==> src/rtl/pipeline_ctrl_if.sv <==
// rtl/pipeline_ctrl_if.sv - hazard inputs, bus handshake and stall/flush controls of pipeline_ctrl
interface pipeline_ctrl_if;
    logic        load_use;
    logic        ex_jump;
    logic        mem_req;
    logic        mem_ack;
    logic        bus_req;
    logic        pc_stall;
    logic        ifid_stall;
    logic        idex_stall;
    logic        exmem_stall;
    logic        ifid_flush;
    logic        idex_flush;
    logic        memwb_flush;
    logic        suspend_finish;
    logic        bus_timeout;
    logic [31:0] stall_cnt;

    modport master (
        output load_use, ex_jump, mem_req, mem_ack,
        input  bus_req, pc_stall, ifid_stall, idex_stall, exmem_stall,
        input  ifid_flush, idex_flush, memwb_flush, suspend_finish, bus_timeout, stall_cnt
    );

    modport slave (
        input  load_use, ex_jump, mem_req, mem_ack,
        output bus_req, pc_stall, ifid_stall, idex_stall, exmem_stall,
        output ifid_flush, idex_flush, memwb_flush, suspend_finish, bus_timeout, stall_cnt
    );
endinterface

==> src/rtl/pipeline_ctrl.sv <==
// rtl/pipeline_ctrl.sv - pipeline stall/flush controller with memory-suspend FSM
module pipeline_ctrl #(
    parameter int TIMEOUT = 256
) (
    input logic            cpu_clk,
    input logic            cpu_rst,
    pipeline_ctrl_if.slave ctl
);
    localparam int CW = $clog2(TIMEOUT);

    localparam logic [1:0] RUN  = 2'd0;
    localparam logic [1:0] WAIT = 2'd1;
    localparam logic [1:0] DONE = 2'd2;

    logic [1:0]    state;
    logic [1:0]    state_nxt;
    logic [CW-1:0] wait_cnt;
    logic [31:0]   stall_cnt_q;
    logic          timeout_flag;
    logic          timeout_hit;
    logic          frozen;

    logic bus_req;
    logic pc_stall;
    logic ifid_stall;
    logic idex_stall;
    logic exmem_stall;
    logic ifid_flush;
    logic idex_flush;
    logic memwb_flush;

    always_comb begin
        state_nxt   = state;
        frozen      = 1'b0;
        timeout_hit = 1'b0;
        case (state)
            RUN: begin
                if (ctl.mem_req) begin
                    frozen    = 1'b1;
                    state_nxt = WAIT;
                end
            end
            WAIT: begin
                frozen = 1'b1;
                // An ack on the last allowed cycle wins over the timeout.
                if (ctl.mem_ack) begin
                    state_nxt = DONE;
                end else if (wait_cnt == CW'(TIMEOUT - 1)) begin
                    state_nxt   = DONE;
                    timeout_hit = 1'b1;
                end
            end
            DONE:    state_nxt = RUN;
            default: state_nxt = RUN;
        endcase
    end

    always_comb begin
        bus_req     = 1'b0;
        pc_stall    = 1'b0;
        ifid_stall  = 1'b0;
        idex_stall  = 1'b0;
        exmem_stall = 1'b0;
        ifid_flush  = 1'b0;
        idex_flush  = 1'b0;
        memwb_flush = 1'b0;
        if (!cpu_rst) begin
            bus_req = frozen;
            // Hazards are left pending while frozen; the held stages re-present them on release.
            if (frozen) begin
                pc_stall    = 1'b1;
                ifid_stall  = 1'b1;
                idex_stall  = 1'b1;
                exmem_stall = 1'b1;
                memwb_flush = 1'b1;
            end else if (ctl.ex_jump) begin
                ifid_flush = 1'b1;
                idex_flush = 1'b1;
            end else if (ctl.load_use) begin
                pc_stall   = 1'b1;
                ifid_stall = 1'b1;
                idex_flush = 1'b1;
            end
        end
    end

    always_ff @(posedge cpu_clk) begin
        if (cpu_rst) begin
            state        <= RUN;
            wait_cnt     <= '0;
            timeout_flag <= 1'b0;
            stall_cnt_q  <= '0;
        end else begin
            state <= state_nxt;
            if (state != WAIT) begin
                wait_cnt <= '0;
            end else begin
                wait_cnt <= wait_cnt + CW'(1);
            end
            if (timeout_hit) begin
                timeout_flag <= 1'b1;
            end
            if (pc_stall && (stall_cnt_q != 32'hFFFF_FFFF)) begin
                stall_cnt_q <= stall_cnt_q + 32'd1;
            end
        end
    end

    assign ctl.bus_req        = bus_req;
    assign ctl.pc_stall       = pc_stall;
    assign ctl.ifid_stall     = ifid_stall;
    assign ctl.idex_stall     = idex_stall;
    assign ctl.exmem_stall    = exmem_stall;
    assign ctl.ifid_flush     = ifid_flush;
    assign ctl.idex_flush     = idex_flush;
    assign ctl.memwb_flush    = memwb_flush;
    assign ctl.suspend_finish = !cpu_rst && (state == DONE);
    assign ctl.bus_timeout    = !cpu_rst && timeout_flag;
    assign ctl.stall_cnt      = cpu_rst ? 32'd0 : stall_cnt_q;
endmodule

==> src/flat_wrapper.sv <==
// flat-port wrapper written by rule: the top's interface ports become plain ports
module pipeline_ctrl_flat 
#(
    parameter int TIMEOUT = 256
)
  (cpu_clk, cpu_rst, ctl_load_use, ctl_ex_jump, ctl_mem_req, ctl_mem_ack, ctl_bus_req, ctl_pc_stall, ctl_ifid_stall, ctl_idex_stall, ctl_exmem_stall, ctl_ifid_flush, ctl_idex_flush, ctl_memwb_flush, ctl_suspend_finish, ctl_bus_timeout, ctl_stall_cnt);
  pipeline_ctrl_if ctl_i ();
  input logic cpu_clk;
  input logic cpu_rst;
  input wire logic [$bits(ctl_i.load_use)-1:0] ctl_load_use;
  input wire logic [$bits(ctl_i.ex_jump)-1:0] ctl_ex_jump;
  input wire logic [$bits(ctl_i.mem_req)-1:0] ctl_mem_req;
  input wire logic [$bits(ctl_i.mem_ack)-1:0] ctl_mem_ack;
  output wire logic [$bits(ctl_i.bus_req)-1:0] ctl_bus_req;
  output wire logic [$bits(ctl_i.pc_stall)-1:0] ctl_pc_stall;
  output wire logic [$bits(ctl_i.ifid_stall)-1:0] ctl_ifid_stall;
  output wire logic [$bits(ctl_i.idex_stall)-1:0] ctl_idex_stall;
  output wire logic [$bits(ctl_i.exmem_stall)-1:0] ctl_exmem_stall;
  output wire logic [$bits(ctl_i.ifid_flush)-1:0] ctl_ifid_flush;
  output wire logic [$bits(ctl_i.idex_flush)-1:0] ctl_idex_flush;
  output wire logic [$bits(ctl_i.memwb_flush)-1:0] ctl_memwb_flush;
  output wire logic [$bits(ctl_i.suspend_finish)-1:0] ctl_suspend_finish;
  output wire logic [$bits(ctl_i.bus_timeout)-1:0] ctl_bus_timeout;
  output wire logic [$bits(ctl_i.stall_cnt)-1:0] ctl_stall_cnt;
  assign ctl_i.load_use = ctl_load_use;
  assign ctl_i.ex_jump = ctl_ex_jump;
  assign ctl_i.mem_req = ctl_mem_req;
  assign ctl_i.mem_ack = ctl_mem_ack;
  assign ctl_bus_req = ctl_i.bus_req;
  assign ctl_pc_stall = ctl_i.pc_stall;
  assign ctl_ifid_stall = ctl_i.ifid_stall;
  assign ctl_idex_stall = ctl_i.idex_stall;
  assign ctl_exmem_stall = ctl_i.exmem_stall;
  assign ctl_ifid_flush = ctl_i.ifid_flush;
  assign ctl_idex_flush = ctl_i.idex_flush;
  assign ctl_memwb_flush = ctl_i.memwb_flush;
  assign ctl_suspend_finish = ctl_i.suspend_finish;
  assign ctl_bus_timeout = ctl_i.bus_timeout;
  assign ctl_stall_cnt = ctl_i.stall_cnt;
  pipeline_ctrl #(.TIMEOUT(TIMEOUT)) u_core (.cpu_clk(cpu_clk), .cpu_rst(cpu_rst), .ctl(ctl_i));
endmodule
==> config.mk <==
export PLATFORM = ihp-sg13g2
export DESIGN_NAME = pipeline_ctrl_flat
export DESIGN_NICKNAME = d
export VERILOG_FILES = /design/src/rtl/pipeline_ctrl_if.sv /design/src/rtl/pipeline_ctrl.sv /design/src/flat_wrapper.sv
export SDC_FILE = /design/constraint.sdc
export NUM_CORES = 1
export LEC_CHECK = 0
export BUFFER_PORTS_ARGS = -buffer_cell sg13g2_buf_4
export CAP_MARGIN = 20
export CORE_MARGIN = 22
export CORE_UTILIZATION = 30
export DETAILED_ROUTE_END_ITERATION = 12
export GPL_TIMING_DRIVEN = 0
export PLACE_DENSITY = 0.54
export SLEW_MARGIN = 30
export SYNTH_ARGS = -nofsm -noshare
export SYNTH_HDL_FRONTEND = slang
export SYNTH_SLANG_ARGS = --single-unit
==> constraint.sdc <==
create_clock -name cpu_clk -period 2.67 [get_ports cpu_clk]
set_input_delay 0.801 -clock cpu_clk [delete_from_list [all_inputs] [get_ports cpu_clk]]
set_output_delay 0.801 -clock cpu_clk [all_outputs]
set_load 0.05 [all_outputs]
# Word level (Yosys, flattened, before mapping)
# Cells that the tools add are included.
[word_totals]
reg_bits = 43
latch_bits = 0
rom_bits = 0
ramBits = 0
input_bits = 6
memories = 0
[op_classes]
n_shift = 0
addsub = 2
multipliers = 0
reduce_logical = 7
order_cmp = 0
n_bitwise = 0
muxes = 23
n_eq_ne = 7
n_div = 0
[op_table]
columns = ["operator", "count"]
rows = [
  ["32-bit by 1-bit adder with 32-bit output, second input constant", 1],
  ["32-bit 2-to-1 mux", 1],
  ["32-bit != test, second input constant", 1],
  ["1-bit 2-to-1 mux", 17],
  ["8-bit by 1-bit adder with 8-bit output, second input constant", 1],
  ["8-bit equality test, second input constant", 1],
  ["2-bit 2-to-1 mux", 3],
  ["2-bit one-hot mux with 2 select lines", 1],
  ["1-bit logical AND", 3],
  ["3-bit by 2-bit != test with 1-bit output, second input constant", 1],
  ["2-bit by 1-bit equality test with 1-bit output, second input constant", 1],
  ["2-bit equality test, second input constant", 1],
  ["2-bit logical NOT", 1],
  ["2-bit by 1-bit != test with 1-bit output, second input constant", 1],
  ["2-bit != test, second input constant", 1],
  ["1-bit one-hot mux with 2 select lines", 1],
  ["2-bit AND reduction", 1],
  ["2-bit OR reduction", 1],
  ["1-bit logical NOT", 1],
]

# Depth between registers and ports, before layout
# Gate-level depths: netlist of run 1.
[logic_depth]
word_depth = 5
ltp_mapped = 8

# Worst setup path before layout of run 1
# Ideal clock, no wire load.
[synth_timing]
kind = "input port to output port"
startpoint = "input port ctl_mem_req"
endpoint = "output port ctl_pc_stall"
arrival_ns = 1.853
setup_slack_ns = 0.016
stages = 7
path_buffers = 3
cell_sequence = "nor2_1 o21ai_1 buf_1 nand2_1 buf_1 inv_1 buf_1"
[synth_between]
elab_chain_len = 4
[synth_rtl]
columns = ["element", "line_no", "rtl"]
rows = [
  ["start: declaration", "flat_wrapper.sv:12", "input wire logic [$bits(ctl_i.mem_req)-1:0] ctl_mem_req;"],
  ["1-bit 2-to-1 mux", "pipeline_ctrl.sv:38", "if (ctl.mem_req) begin"],
  ["1-bit one-hot mux with 2 select lines", "pipeline_ctrl.sv:36", "case (state)"],
  ["1-bit 2-to-1 mux (2 in a row)", "--", ""],
  ["end: declaration", "flat_wrapper.sv:15", "output wire logic [$bits(ctl_i.pc_stall)-1:0] ctl_pc_stall;"],
]
# Every way passes these cells.

# Worst setup path after layout of run 1
[layout_timing]
startpoint = "input port ctl_mem_req"
endpoint = "output port ctl_pc_stall"
[layout_between]
elab_chain_len = 4
[layout_rtl]
columns = ["element", "line_no", "rtl"]
rows = [
  ["1-bit 2-to-1 mux", "pipeline_ctrl.sv:38", ""],
  ["1-bit one-hot mux with 2 select lines", "pipeline_ctrl.sv:36", ""],
  ["1-bit 2-to-1 mux", "pipeline_ctrl.sv:70", "if (frozen) begin"],
  ["1-bit 2-to-1 mux", "pipeline_ctrl.sv:67", "if (!cpu_rst) begin"],
]
# Every way passes these cells.

==> run metrics, run 1 <==
predominant post-synthesis flop cell sg13g2_dfrbpq_1; maximum achievable frequency around 0.39 GHz; RePlAce Congestion 0.489; CP Launch Type input port; arrival time at the worst endpoint ~1.8 ns; number of vias after detailed routing 2301; xor and xnor fraction of the mapped netlist area 0.0319; cell area after technology mapping 0.00455 mm^2; diode insertion count for antenna repair 0; per-cell routed wire length 25.0 um; y dimension of the die 167 um; RSZ-0062 raised after global routing false; final hold violation count 0; period utilization 0.965; area taken by flip-flops and latches 0.00211 mm^2; net switching power between 200 and 250 uW; antenna violations before repair 0; proportion of power drawn by flip-flops and latches 0.689; type of the most critical hold path flop to flop; endpoint kind of the worst setup timing path output port; portion of the post-synthesis area used by sequential elements 0.463; pin count of the biggest net entering global routing 9; maximum root-to-sink buffer count 2; clock latency reported for the late side of the worst-skew pair 0.24 ns; Filler cells about 1000; Yosys Warn Count 1; beginning of the critical path ctl_mem_req; number of well taps 0; Layout Cell Area excl Fill approximately 0.0058 mm^2; Core Area ~0.015 mm^2; leakage power figure just under 600 nW; required time at the worst-slack endpoint roughly 1.9 ns; power density over the cells between 200 and 250 mW/mm^2; total congestion overflow 0; count of distinct cell types in the synthesized netlist 29; Max-Slew Margin vs Limit 0.777; layout overhead on the synthesized area 28.3%; cell count after synthesis 289; CTS tree done; minimum period implied by the final worst setup slack 2.58 ns; setup tns final 0 ns; syn avg cell area 15.7 um^2; biggest fanout along the worst timing path 8; tightest hold margin 0.315 ns; All-Layer GR Usage 0.0505; register bit count reported by yosys 43; placement row count 32; fraction of power spent switching nets 0.184; combinational family with the most area after synthesis simple AND/OR/NAND/NOR gates; portion of total power attributed to the clock network 0.223; area share of and/or/nand/nor cells after synthesis 0.323; width of the chip 167 um; net total in the final layout between 400 and 500; die area 0.0279 mm^2; CTS root buf sg13g2_buf_4; CTS sink cnt 43; Post-DP Area roughly 0.0056 mm^2; count of input and output buffers 47; end of the worst register-to-register path u_core.stall_cnt_q[9]; Post-route DRC 0; share of layout cells above drive strength 1 0.173; Power Total 1.30 mW; hold-fix buffer count after cts 0; combined area of the multi-input logic cells 0.00224 mm^2; slew at the pin with the worst max-slew slack 0.560 ns; detailed-route wire length 10100 um; DRT Pass-1 Iters 4; max capacitance violation total 0; post-detailed-placement half-perimeter wirelength 7850 um; clk_skew ~0.0085 ns; Setup crit end ctl_pc_stall; synthesized-area fraction occupied by ao, oa, aoi and oai cells 0.0395; Internal Power 1.06 mW; cell types with the largest area share after synthesis sg13g2_dfrbpq_1, sg13g2_mux2_1, sg13g2_nor2_1, sg13g2_nor2b_1, sg13g2_nand4_1; cell accounting for the most synthesized area sg13g2_dfrbpq_1; final-report setup violation count 0; Post-DRT Antenna Nets 0; number of cell instances on the worst register-to-register path 8; num ports between 40 and 50; CTS Buf Count 9; Reg clk slew, reported paths 0.04 ns; max-fanout violation count 0; H-Tree Level Count 3; worst flop-to-flop path startpoint u_core.stall_cnt_q[3]; global-route wire length before repair 15700 um; worst-case register-to-register setup slack 0.71 ns; mux cell area share after synthesis 0.0957; part of the total power dissipated in combinational logic 0.088; worst-case vdd ir drop 3.10 mV; drt initial violations roughly 130; initial core utilization 0.306; share of the synthesized area in the top cell type 0.463; result of the run completed; ratio of routed vias to standard cells 5.70; number of pins with negative max-slew slack in the final report 0; via count of the first global-routing pass 2380; critical setup path kind input port to output port
==> power by group through the flow <==
stage / clock network, mW / logic (mW) / registers (mW)
5_1_grt: 0.331 / 0.126 / 0.893
4_1_cts: 0.303 / 0.113 / 0.893
3_3_place_gp: 0 / 0.106 / 0.905
2_1_floorplan: 0 / 0.0700 / 0.903
3_5_place_dp: 0 / 0.110 / 0.906
6_report: 0.290 / 0.114 / 0.893
==> cell families after synthesis <==
logic type | count (synthesis)
AOI/OAI and AO/OA | 19
xor gates and xnor gates | 10
buffers and inverters | 32
DFF | 43
muxes | 24
other | 1
and+or+nand+nor | 160
==> synthesized netlist by cell type, types with 4 or more instances <==
cell             count
sg13g2_a21oi_1       8
sg13g2_and2_1        4
sg13g2_buf_1        12
sg13g2_dfrbpq_1     43
sg13g2_inv_1        17
sg13g2_mux2_1       24
sg13g2_nand2_1      16
sg13g2_nand2b_1      4
sg13g2_nand3_1      14
sg13g2_nand4_1      14
sg13g2_nor2_1       41
sg13g2_nor2b_1      22
sg13g2_nor3_1       16
sg13g2_nor4_1       13
sg13g2_o21ai_1       8
sg13g2_or3_1         5
sg13g2_xor2_1        7
==> registers in the layout, indices dropped and copies added, names as in the netlist <==
signal,count
u_core.stall_cnt_q,32
u_core.state,2
u_core.wait_cnt,8
u_core.timeout_flag,1
==> per-layer routing <==
layer / up-vias / track usage / wire length [um]
Metal1: 1219 / - / -
Metal3: 33 / 0.0778 / 4410
Metal4: 4 / 0.000808 / 146
Metal2: 1045 / 0.130 / 5510
Metal5: - / 0 / 12
==> through the flow <==
stage | instances | setup WS, ns | utilization
finish | 404 | 0.0935 | 0.393
global route | 404 | 0.00970 | 0.393
CTS | 404 | 0.00677 | 0.391
detailed placement | 389 | -0.434 | 0.378
global placement | 378 | -0.235 | 0.372
floorplan | 331 | 0.0156 | -
==> how the worst min path moves through the flow <==
| stage | from | end | slack (ns) | cells past startpoint |
|---|---|---|---|---|
| after CTS | u_core.wait_cnt[0] | u_core.wait_cnt[0] | 0.32 | 1 |
| after detailed placement | u_core.wait_cnt[0] | u_core.wait_cnt[0] | 0.30 | 1 |
| after floorplan | u_core.wait_cnt[0] | u_core.wait_cnt[0] | 0.28 | 1 |
| after global placement | u_core.wait_cnt[0] | u_core.wait_cnt[0] | 0.30 | 1 |
| after global routing | u_core.wait_cnt[0] | u_core.wait_cnt[0] | 0.33 | 1 |
| final | u_core.wait_cnt[0] | u_core.wait_cnt[0] | 0.32 | 1 |
==> layout make-up <==
cell class | count | share of cell area
buffer | 15 | 0.0199
clock buffer | 9 | 0.0224
clock inverter | 5 | 0.00466
inverter | 17 | 0.0162
multi-input combinational | 213 | 0.383
sequential | 43 | 0.361
tie | 43 | 0.0535
timing repair buffer | 59 | 0.140
==> worst max-delay path, cell delays in order <==
cell            delay, ns
sg13g2_buf_4         0.07
sg13g2_nor2_1        0.04
sg13g2_o21ai_1       0.11
sg13g2_buf_2         0.11
sg13g2_buf_4         0.12
sg13g2_nand2_2       0.06
sg13g2_buf_1         0.10
sg13g2_buf_4         0.12
sg13g2_inv_2         0.05
sg13g2_buf_1         0.07
sg13g2_buf_4         0.12
==> timing repair <==
item / CTS / global route
gates resized for setup: 10 / 5
cloned: 0 / 0
endpoints found under the setup margin: 9 / 8
setup buffers: 1 / 0
pin swaps: 1 / 0
==> placed cells by master, fill, tap and decap left out, types with 3 or more instances in the layout <==
master | synthesis | routed
sg13g2_a21oi_1 | 8 | 8
sg13g2_and2_1 | 4 | 4
sg13g2_and4_1 | 3 | 3
sg13g2_buf_1 | 12 | 18
sg13g2_buf_2 | 3 | 4
sg13g2_buf_4 | 0 | 60
sg13g2_dfrbpq_1 | 43 | 43
sg13g2_inv_1 | 17 | 21
sg13g2_mux2_1 | 24 | 24
sg13g2_nand2_1 | 16 | 15
sg13g2_nand2b_1 | 4 | 4
sg13g2_nand3_1 | 14 | 14
sg13g2_nand4_1 | 14 | 14
sg13g2_nor2_1 | 41 | 41
sg13g2_nor2b_1 | 22 | 21
sg13g2_nor3_1 | 16 | 16
sg13g2_nor4_1 | 13 | 13
sg13g2_o21ai_1 | 8 | 8
sg13g2_or3_1 | 5 | 5
sg13g2_tiehi | 1 | 43
sg13g2_xnor2_1 | 3 | 3
sg13g2_xor2_1 | 7 | 7
No activity file was read; power rests on OpenSTA's default activity.
==> run 2, diff against run 1 <==
- PLACE_DENSITY: 0.54 -> unset
==> run metrics, run 2 (synthesis gave the netlist of run 1 again) <==
Core Area 0.0149 mm^2 (unchanged); via count of the first global-routing pass 2253 (was 2380); most flop-heavy register u_core.stall_cnt_q (unchanged); Reg clk slew, reported paths 0.04 ns (about the same); Metal3 WL post-DR 4120 um (was 4410 um); pin count of the biggest net entering global routing 9 (unchanged); net total in the final layout 407 (unchanged); endpoint kind of the worst setup timing path output port (unchanged); initial core utilization 0.306 (unchanged); count of input and output buffers 47 (unchanged); maximum root-to-sink buffer count 2 (unchanged); final hold violation count 0 (unchanged); biggest fanout along the worst timing path 8 (unchanged); CTS Buf Count 9 (unchanged); maximum achievable frequency 0.385 GHz (was 0.388 GHz); period utilization 0.972 (was 0.965); All-Layer GR Usage 0.0481 (was 0.0505); CTS sink cnt 43 (unchanged); clock latency reported for the late side of the worst-skew pair 0.24 ns (about the same); required time at the worst-slack endpoint 1.87 ns (about the same); number of pins with negative max-slew slack in the final report 0 (unchanged); Post-DRT Antenna Nets 0 (unchanged); CP Launch Type input port (unchanged); Critical Path, Cell by Cell buf_4 > buf_1 > buf_2 > buf_1 > buf_4 > buf_1 > buf_4 > nor2b_1 > buf_4 (was buf_4 > nor2_1 > o21ai_1 > buf_2 > buf_4 > nand2_2 > buf_1 > buf_4 > inv_2 > buf_1 > buf_4); per-cell routed wire length 24.2 um (was 25.0 um); detailed-route wire length 9790 um (was 10100 um); Post-route DRC 0 (unchanged); num ports 48 (unchanged); final-report setup violation count 0 (unchanged); origin of the worst min-delay path u_core.wait_cnt[0] (unchanged); worst hold path cell count 1 (unchanged); type of the most critical hold path flop to flop (unchanged); RSZ-0062 raised after global routing false (unchanged); CTS tree done (unchanged); hold-critical path endpoint u_core.wait_cnt[0] (unchanged); antenna violations before repair 0 (unchanged); Filler cells 960 (was 971); most used cells in the layout excluding fill and tap cells sg13g2_buf_4, sg13g2_dfrbpq_1, sg13g2_tiehi, sg13g2_nor2_1, sg13g2_mux2_1 (unchanged); fraction of power spent switching nets 0.183 (was 0.184); post-route setup slack 0.0744 ns (was 0.0935 ns); tightest hold margin 0.322 ns (was 0.315 ns); hold-fix buffer count after cts 0 (unchanged); slew at the pin with the worst max-slew slack 0.576 ns (was 0.560 ns); cell type of the slowest stage on the worst timing path sg13g2_buf_2 (was sg13g2_buf_4); delay of the slowest cell on the worst path 0.14 ns (was 0.12 ns); Internal Power 1.06 mW (about the same); critical setup path kind input port to output port (unchanged); y dimension of the die 167 um (unchanged); share of layout cells above drive strength 1 0.171 (was 0.173); placement row count 32 (unchanged); number of well taps 0 (unchanged); total congestion overflow 0 (unchanged); ratio of routed vias to standard cells 5.61 (was 5.70); width of the chip 167 um (unchanged); CTS root buf sg13g2_buf_4 (unchanged); Max-Slew Margin vs Limit 0.770 (was 0.777); DRT Pass-1 Iters 4 (unchanged); sum of Metal4 wire segment lengths after detailed routing 226 um (was 146 um); portion of total power attributed to the clock network 0.222 (was 0.223); net switching power 237 uW (was 239 uW); power density over the cells 222 mW/mm^2 (about the same); Layout Cell Area excl Fill 0.00583 mm^2 (was 0.00584 mm^2); minimum period implied by the final worst setup slack 2.60 ns (was 2.58 ns); worst-case register-to-register setup slack 0.79 ns (was 0.71 ns); layout overhead on the synthesized area 28.2% (was 28.3%); leading registers by flop count u_core.stall_cnt_q x32, u_core.wait_cnt x8, u_core.state x2 (unchanged); worst setup slack after placement -0.369 ns (was -0.434 ns); number of cell instances on the worst register-to-register path 8 (unchanged); cell repeated most along the worst path sg13g2_buf_4 (unchanged); drt initial violations 125 (was 126); Post-DP Area 0.00562 mm^2 (unchanged); worst flop-to-flop path startpoint u_core.stall_cnt_q[0] (was u_core.stall_cnt_q[3]); die area 0.0279 mm^2 (unchanged); clk_skew 0.00974 ns (was 0.00852 ns); end of the worst register-to-register path u_core.stall_cnt_q[9] (unchanged); number of vias after detailed routing 2266 (was 2301); max-fanout violation count 0 (unchanged); max capacitance violation total 0 (unchanged); arrival time at the worst endpoint 1.79 ns (was 1.78 ns); post-detailed-placement half-perimeter wirelength 7810 um (was 7850 um); global-route wire length before repair 15100 um (was 15700 um); RePlAce Congestion 0.489 (about the same); result of the run completed (unchanged); max FFs per register 32 (unchanged); H-Tree Level Count 3 (unchanged); leading cell type in the layout, fill and taps excluded sg13g2_buf_4 (unchanged); worst-case vdd ir drop 3.21 mV (was 3.10 mV); routed length on Metal2 5450 um (was 5510 um); diode insertion count for antenna repair 0 (unchanged); proportion of power drawn by flip-flops and latches 0.690 (was 0.689); leakage power figure 589 nW (was 584 nW); part of the total power dissipated in combinational logic 0.088 (about the same)
run 2: cell types whose count changed in the layout (fill, tap and decap cells not counted):
| cell | before | now |
|---|---|---|
| sg13g2_buf_1 | 18 | 19 |
| sg13g2_buf_4 | 60 | 59 |
run 2: layout make-up:
type	count	area, um^2	area share
inverter	17	94.3	0.0162
timing repair buffer	59	809	0.139
tie	43	312	0.0535
clock inverter	5	27.2	0.00467
clock buffer	9	131	0.0224
multi-input combinational	213	2240	0.383
sequential	43	2110	0.361
buffer	15	114	0.0196
run 2: how the worst max path moves through the flow:
stage / start / end / slack (ns) / depth (start not counted)
5_1_grt: ctl_mem_req / ctl_pc_stall / 0.01 / 11
3_5_place_dp: ctl_mem_req / ctl_pc_stall / -0.37 / 11
6_report: cpu_rst / ctl_stall_cnt[3] / 0.07 / 9
3_3_place_gp: ctl_mem_req / ctl_pc_stall / -0.21 / 9
2_1_floorplan: ctl_mem_req / ctl_pc_stall / 0.02 / 7
4_1_cts: cpu_rst / ctl_stall_cnt[3] / 0.009 / 9
run 2: what timing repair did:
item                                    in CTS  in global routing
endpoints found under the hold margin        0                  0
gates cloned                                 0                  0
pin swaps                                    1                  0
endpoints found under the setup margin       9                  9
setup buffers                                1                  0
resized for setup                            9                  4
run 2: routing by layer:
metal,GRT usage,share of wire
Metal5,0,0
Metal4,0,0.023
Metal3,0.0741,0.42
Metal2,0.124,0.56
run 2: per-stage QoR:
stage                     instances  power, mW   util  TNS, ns
final                           404       1.29  0.392        0
after global placement          378       1.01  0.372   -0.360
after floorplan                 331      0.973      -        0
after global routing            404       1.34  0.392        0
after detailed placement        389       1.02  0.378    -2.24
after CTS                       404       1.30  0.391        0
run 2: power groups by stage:
stage                     Combinational [mW]  Clock [mW]  Sequential [mW]
final                                  0.114       0.287            0.894
after global routing                   0.123       0.323            0.894
after CTS                              0.112       0.294            0.894
after detailed placement               0.110           0            0.906
after global placement                 0.104           0            0.905
after floorplan                       0.0700           0            0.903
run 2: worst max-delay path: cells and delay by family:
kind / cells / cell delay, ns
buf+inv: 8 / 0.93
simple gates: 1 / 0.06
==> run 3, diff against run 2 <==
- clock period: 2.67 -> 3.4 ns (I/O delays scaled with it)
==> run metrics, run 3 (synthesis gave the netlist of run 1 again) <==
placement row count 32 (unchanged); CTS sink cnt 43 (unchanged); leading registers by flop count u_core.stall_cnt_q x32, u_core.wait_cnt x8, u_core.state x2 (unchanged); Filler cells 957 (was 960); clk_skew 0.00826 ns (was 0.00974 ns); via count of the first global-routing pass 2246 (was 2253); Critical Path, Cell by Cell buf_4 > buf_1 > buf_1 > buf_1 > buf_1 > buf_1 > buf_2 > nor2b_1 > buf_4 (was buf_4 > buf_1 > buf_2 > buf_1 > buf_4 > buf_1 > buf_4 > nor2b_1 > buf_4); Max-Slew Margin vs Limit 0.776 (was 0.770); Layout Cell Area excl Fill 0.00579 mm^2 (was 0.00583 mm^2); worst-case vdd ir drop 2.46 mV (was 3.21 mV); CTS tree done (unchanged); delay of the slowest cell on the worst path 0.20 ns (was 0.14 ns); y dimension of the die 167 um (unchanged); worst path buffer plus inverter count 8 (unchanged); arrival time at the worst endpoint 2.22 ns (was 1.79 ns); global-route wire length before repair 15000 um (was 15100 um); initial core utilization 0.306 (unchanged); fraction of power spent switching nets 0.182 (was 0.183); number of well taps 0 (unchanged); pin count of the biggest net entering global routing 9 (unchanged); All-Layer GR Usage 0.0478 (was 0.0481); drt initial violations 118 (was 125); die area 0.0279 mm^2 (unchanged); DRT Pass-1 Iters 4 (unchanged); antenna violations before repair 0 (unchanged); cell repeated most along the worst path sg13g2_buf_1 (was sg13g2_buf_4); net total in the final layout 408 (was 407); diode insertion count for antenna repair 0 (unchanged); setup tns final 0 ns (unchanged); most used cells in the layout excluding fill and tap cells sg13g2_buf_4, sg13g2_dfrbpq_1, sg13g2_tiehi, sg13g2_nor2_1 (was sg13g2_buf_4, sg13g2_dfrbpq_1, sg13g2_tiehi, sg13g2_nor2_1, sg13g2_mux2_1); period utilization 0.954; required time at the worst-slack endpoint 2.38 ns (was 1.87 ns); biggest fanout along the worst timing path 8 (unchanged); per-cell routed wire length 24.0 um (was 24.2 um); number of pins with negative max-slew slack in the final report 0 (unchanged); endpoint kind of the worst setup timing path output port (unchanged); power density over the cells 175 mW/mm^2 (was 222 mW/mm^2); minimum period implied by the final worst setup slack 3.24 ns; tightest hold margin 0.322 ns (about the same); max-fanout violation count 0 (unchanged); maximum achievable frequency 0.308 GHz; RePlAce Congestion 0.489 (unchanged); Post-DP Area 0.00562 mm^2 (unchanged); portion of total power attributed to the clock network 0.221 (was 0.222); most flop-heavy register u_core.stall_cnt_q (unchanged); critical setup path kind input port to output port (unchanged); Reg clk slew, reported paths 0.04 ns (about the same); gate family responsible for the most delay along the worst path buffers and inverters (unchanged); Post-DRT Antenna Nets 0 (unchanged); count of input and output buffers 47 (unchanged); clock latency reported for the late side of the worst-skew pair 0.23 ns (was 0.24 ns); result of the run completed (unchanged); type of the most critical hold path flop to flop (unchanged); leading cell type in the layout, fill and taps excluded sg13g2_buf_4 (unchanged); share of layout cells above drive strength 1 0.156 (was 0.171); post-detailed-placement half-perimeter wirelength 7810 um (unchanged); proportion of power drawn by flip-flops and latches 0.693 (was 0.690); width of the chip 167 um (unchanged); part of the total power dissipated in combinational logic 0.086 (was 0.088); post-route setup slack 0.155 ns (was 0.0744 ns); ratio of routed vias to standard cells 5.54 (was 5.61); detailed-route wire length 9710 um (was 9790 um); CP Launch Type input port (unchanged); net switching power 184 uW (was 237 uW); total congestion overflow 0 (unchanged); Core Area 0.0149 mm^2 (unchanged); CTS Buf Count 9 (unchanged); H-Tree Level Count 3 (unchanged); number of vias after detailed routing 2243 (was 2266); layout overhead on the synthesized area 27.4% (was 28.2%); maximum root-to-sink buffer count 2 (unchanged); CTS root buf sg13g2_buf_4 (unchanged); RSZ-0062 raised after global routing false (unchanged); leakage power figure 591 nW (was 589 nW); num ports 48 (unchanged); final-report setup violation count 0 (unchanged); max capacitance violation total 0 (unchanged); worst setup slack after placement -0.0771 ns (was -0.369 ns); cell type of the slowest stage on the worst timing path sg13g2_buf_1 (was sg13g2_buf_2); slew at the pin with the worst max-slew slack 0.561 ns (was 0.576 ns); final hold violation count 0 (unchanged); Internal Power 829 uW (was 1.06 mW); Post-route DRC 0 (unchanged); max FFs per register 32 (unchanged)
==> run 3: changes by cell type in the layout (fill, tap and decap cells not counted), sizes merged <==
cell | before | now
buf | 83 | 84
==> run 3: worst paths after layout <==
check,startpoint,end,slack (ns),cells after the start
setup / recovery,cpu_rst,ctl_stall_cnt[23],0.16,9
hold / removal,u_core.wait_cnt[0],u_core.wait_cnt[0],0.32,1
setup reg to reg,u_core.stall_cnt_q[0],u_core.stall_cnt_q[9],1.53,8
hold reg to reg,u_core.wait_cnt[0],u_core.wait_cnt[0],0.32,1
==> run 3: power by group through the flow <==
stage	Sequential, mW	Clock, mW	Combinational (mW)
global placement	0.711	0	0.0815
CTS	0.702	0.231	0.0864
detailed placement	0.712	0	0.0862
finish	0.702	0.224	0.0869
global route	0.702	0.254	0.0945
floorplan	0.709	0	0.0550
==> run 3: metal layers <==
layer	track usage	share of wire	vias to the layer above	wire [um]
Metal2	0.124	0.56	989	5440
Metal5	0	0	-	0
Metal1	-	-	1219	-
Metal4	0	0.020	0	196
Metal3	0.0737	0.42	35	4080
==> run 3: stage by stage <==
stage               instances  total power, mW   util
floorplan                 331            0.764      -
global placement          378            0.792  0.372
detailed placement        389            0.798  0.378
CTS                       403             1.02  0.389
global route              405             1.05  0.390
finish                    405             1.01  0.390
==> run 3: final cells by class <==
class                   count  area [um^2]  share of cell area
clock buffers               9          131              0.0225
clock inverters             5         27.2             0.00470
plain buffers              15          114              0.0197
multi-input cells         213         2230               0.385
tie cells                  43          312              0.0539
repair buffers             60          778               0.134
inverters                  17         92.5              0.0160
flip-flops and latches     43         2110               0.364
==> run 3: timing repair <==
action                     4_1_cts  5_1_grt
resized for setup                1        1
setup endpoints to repair        2        4
hold buffers                     0        0
setup buffers                    0        2
pin swaps                        0        1
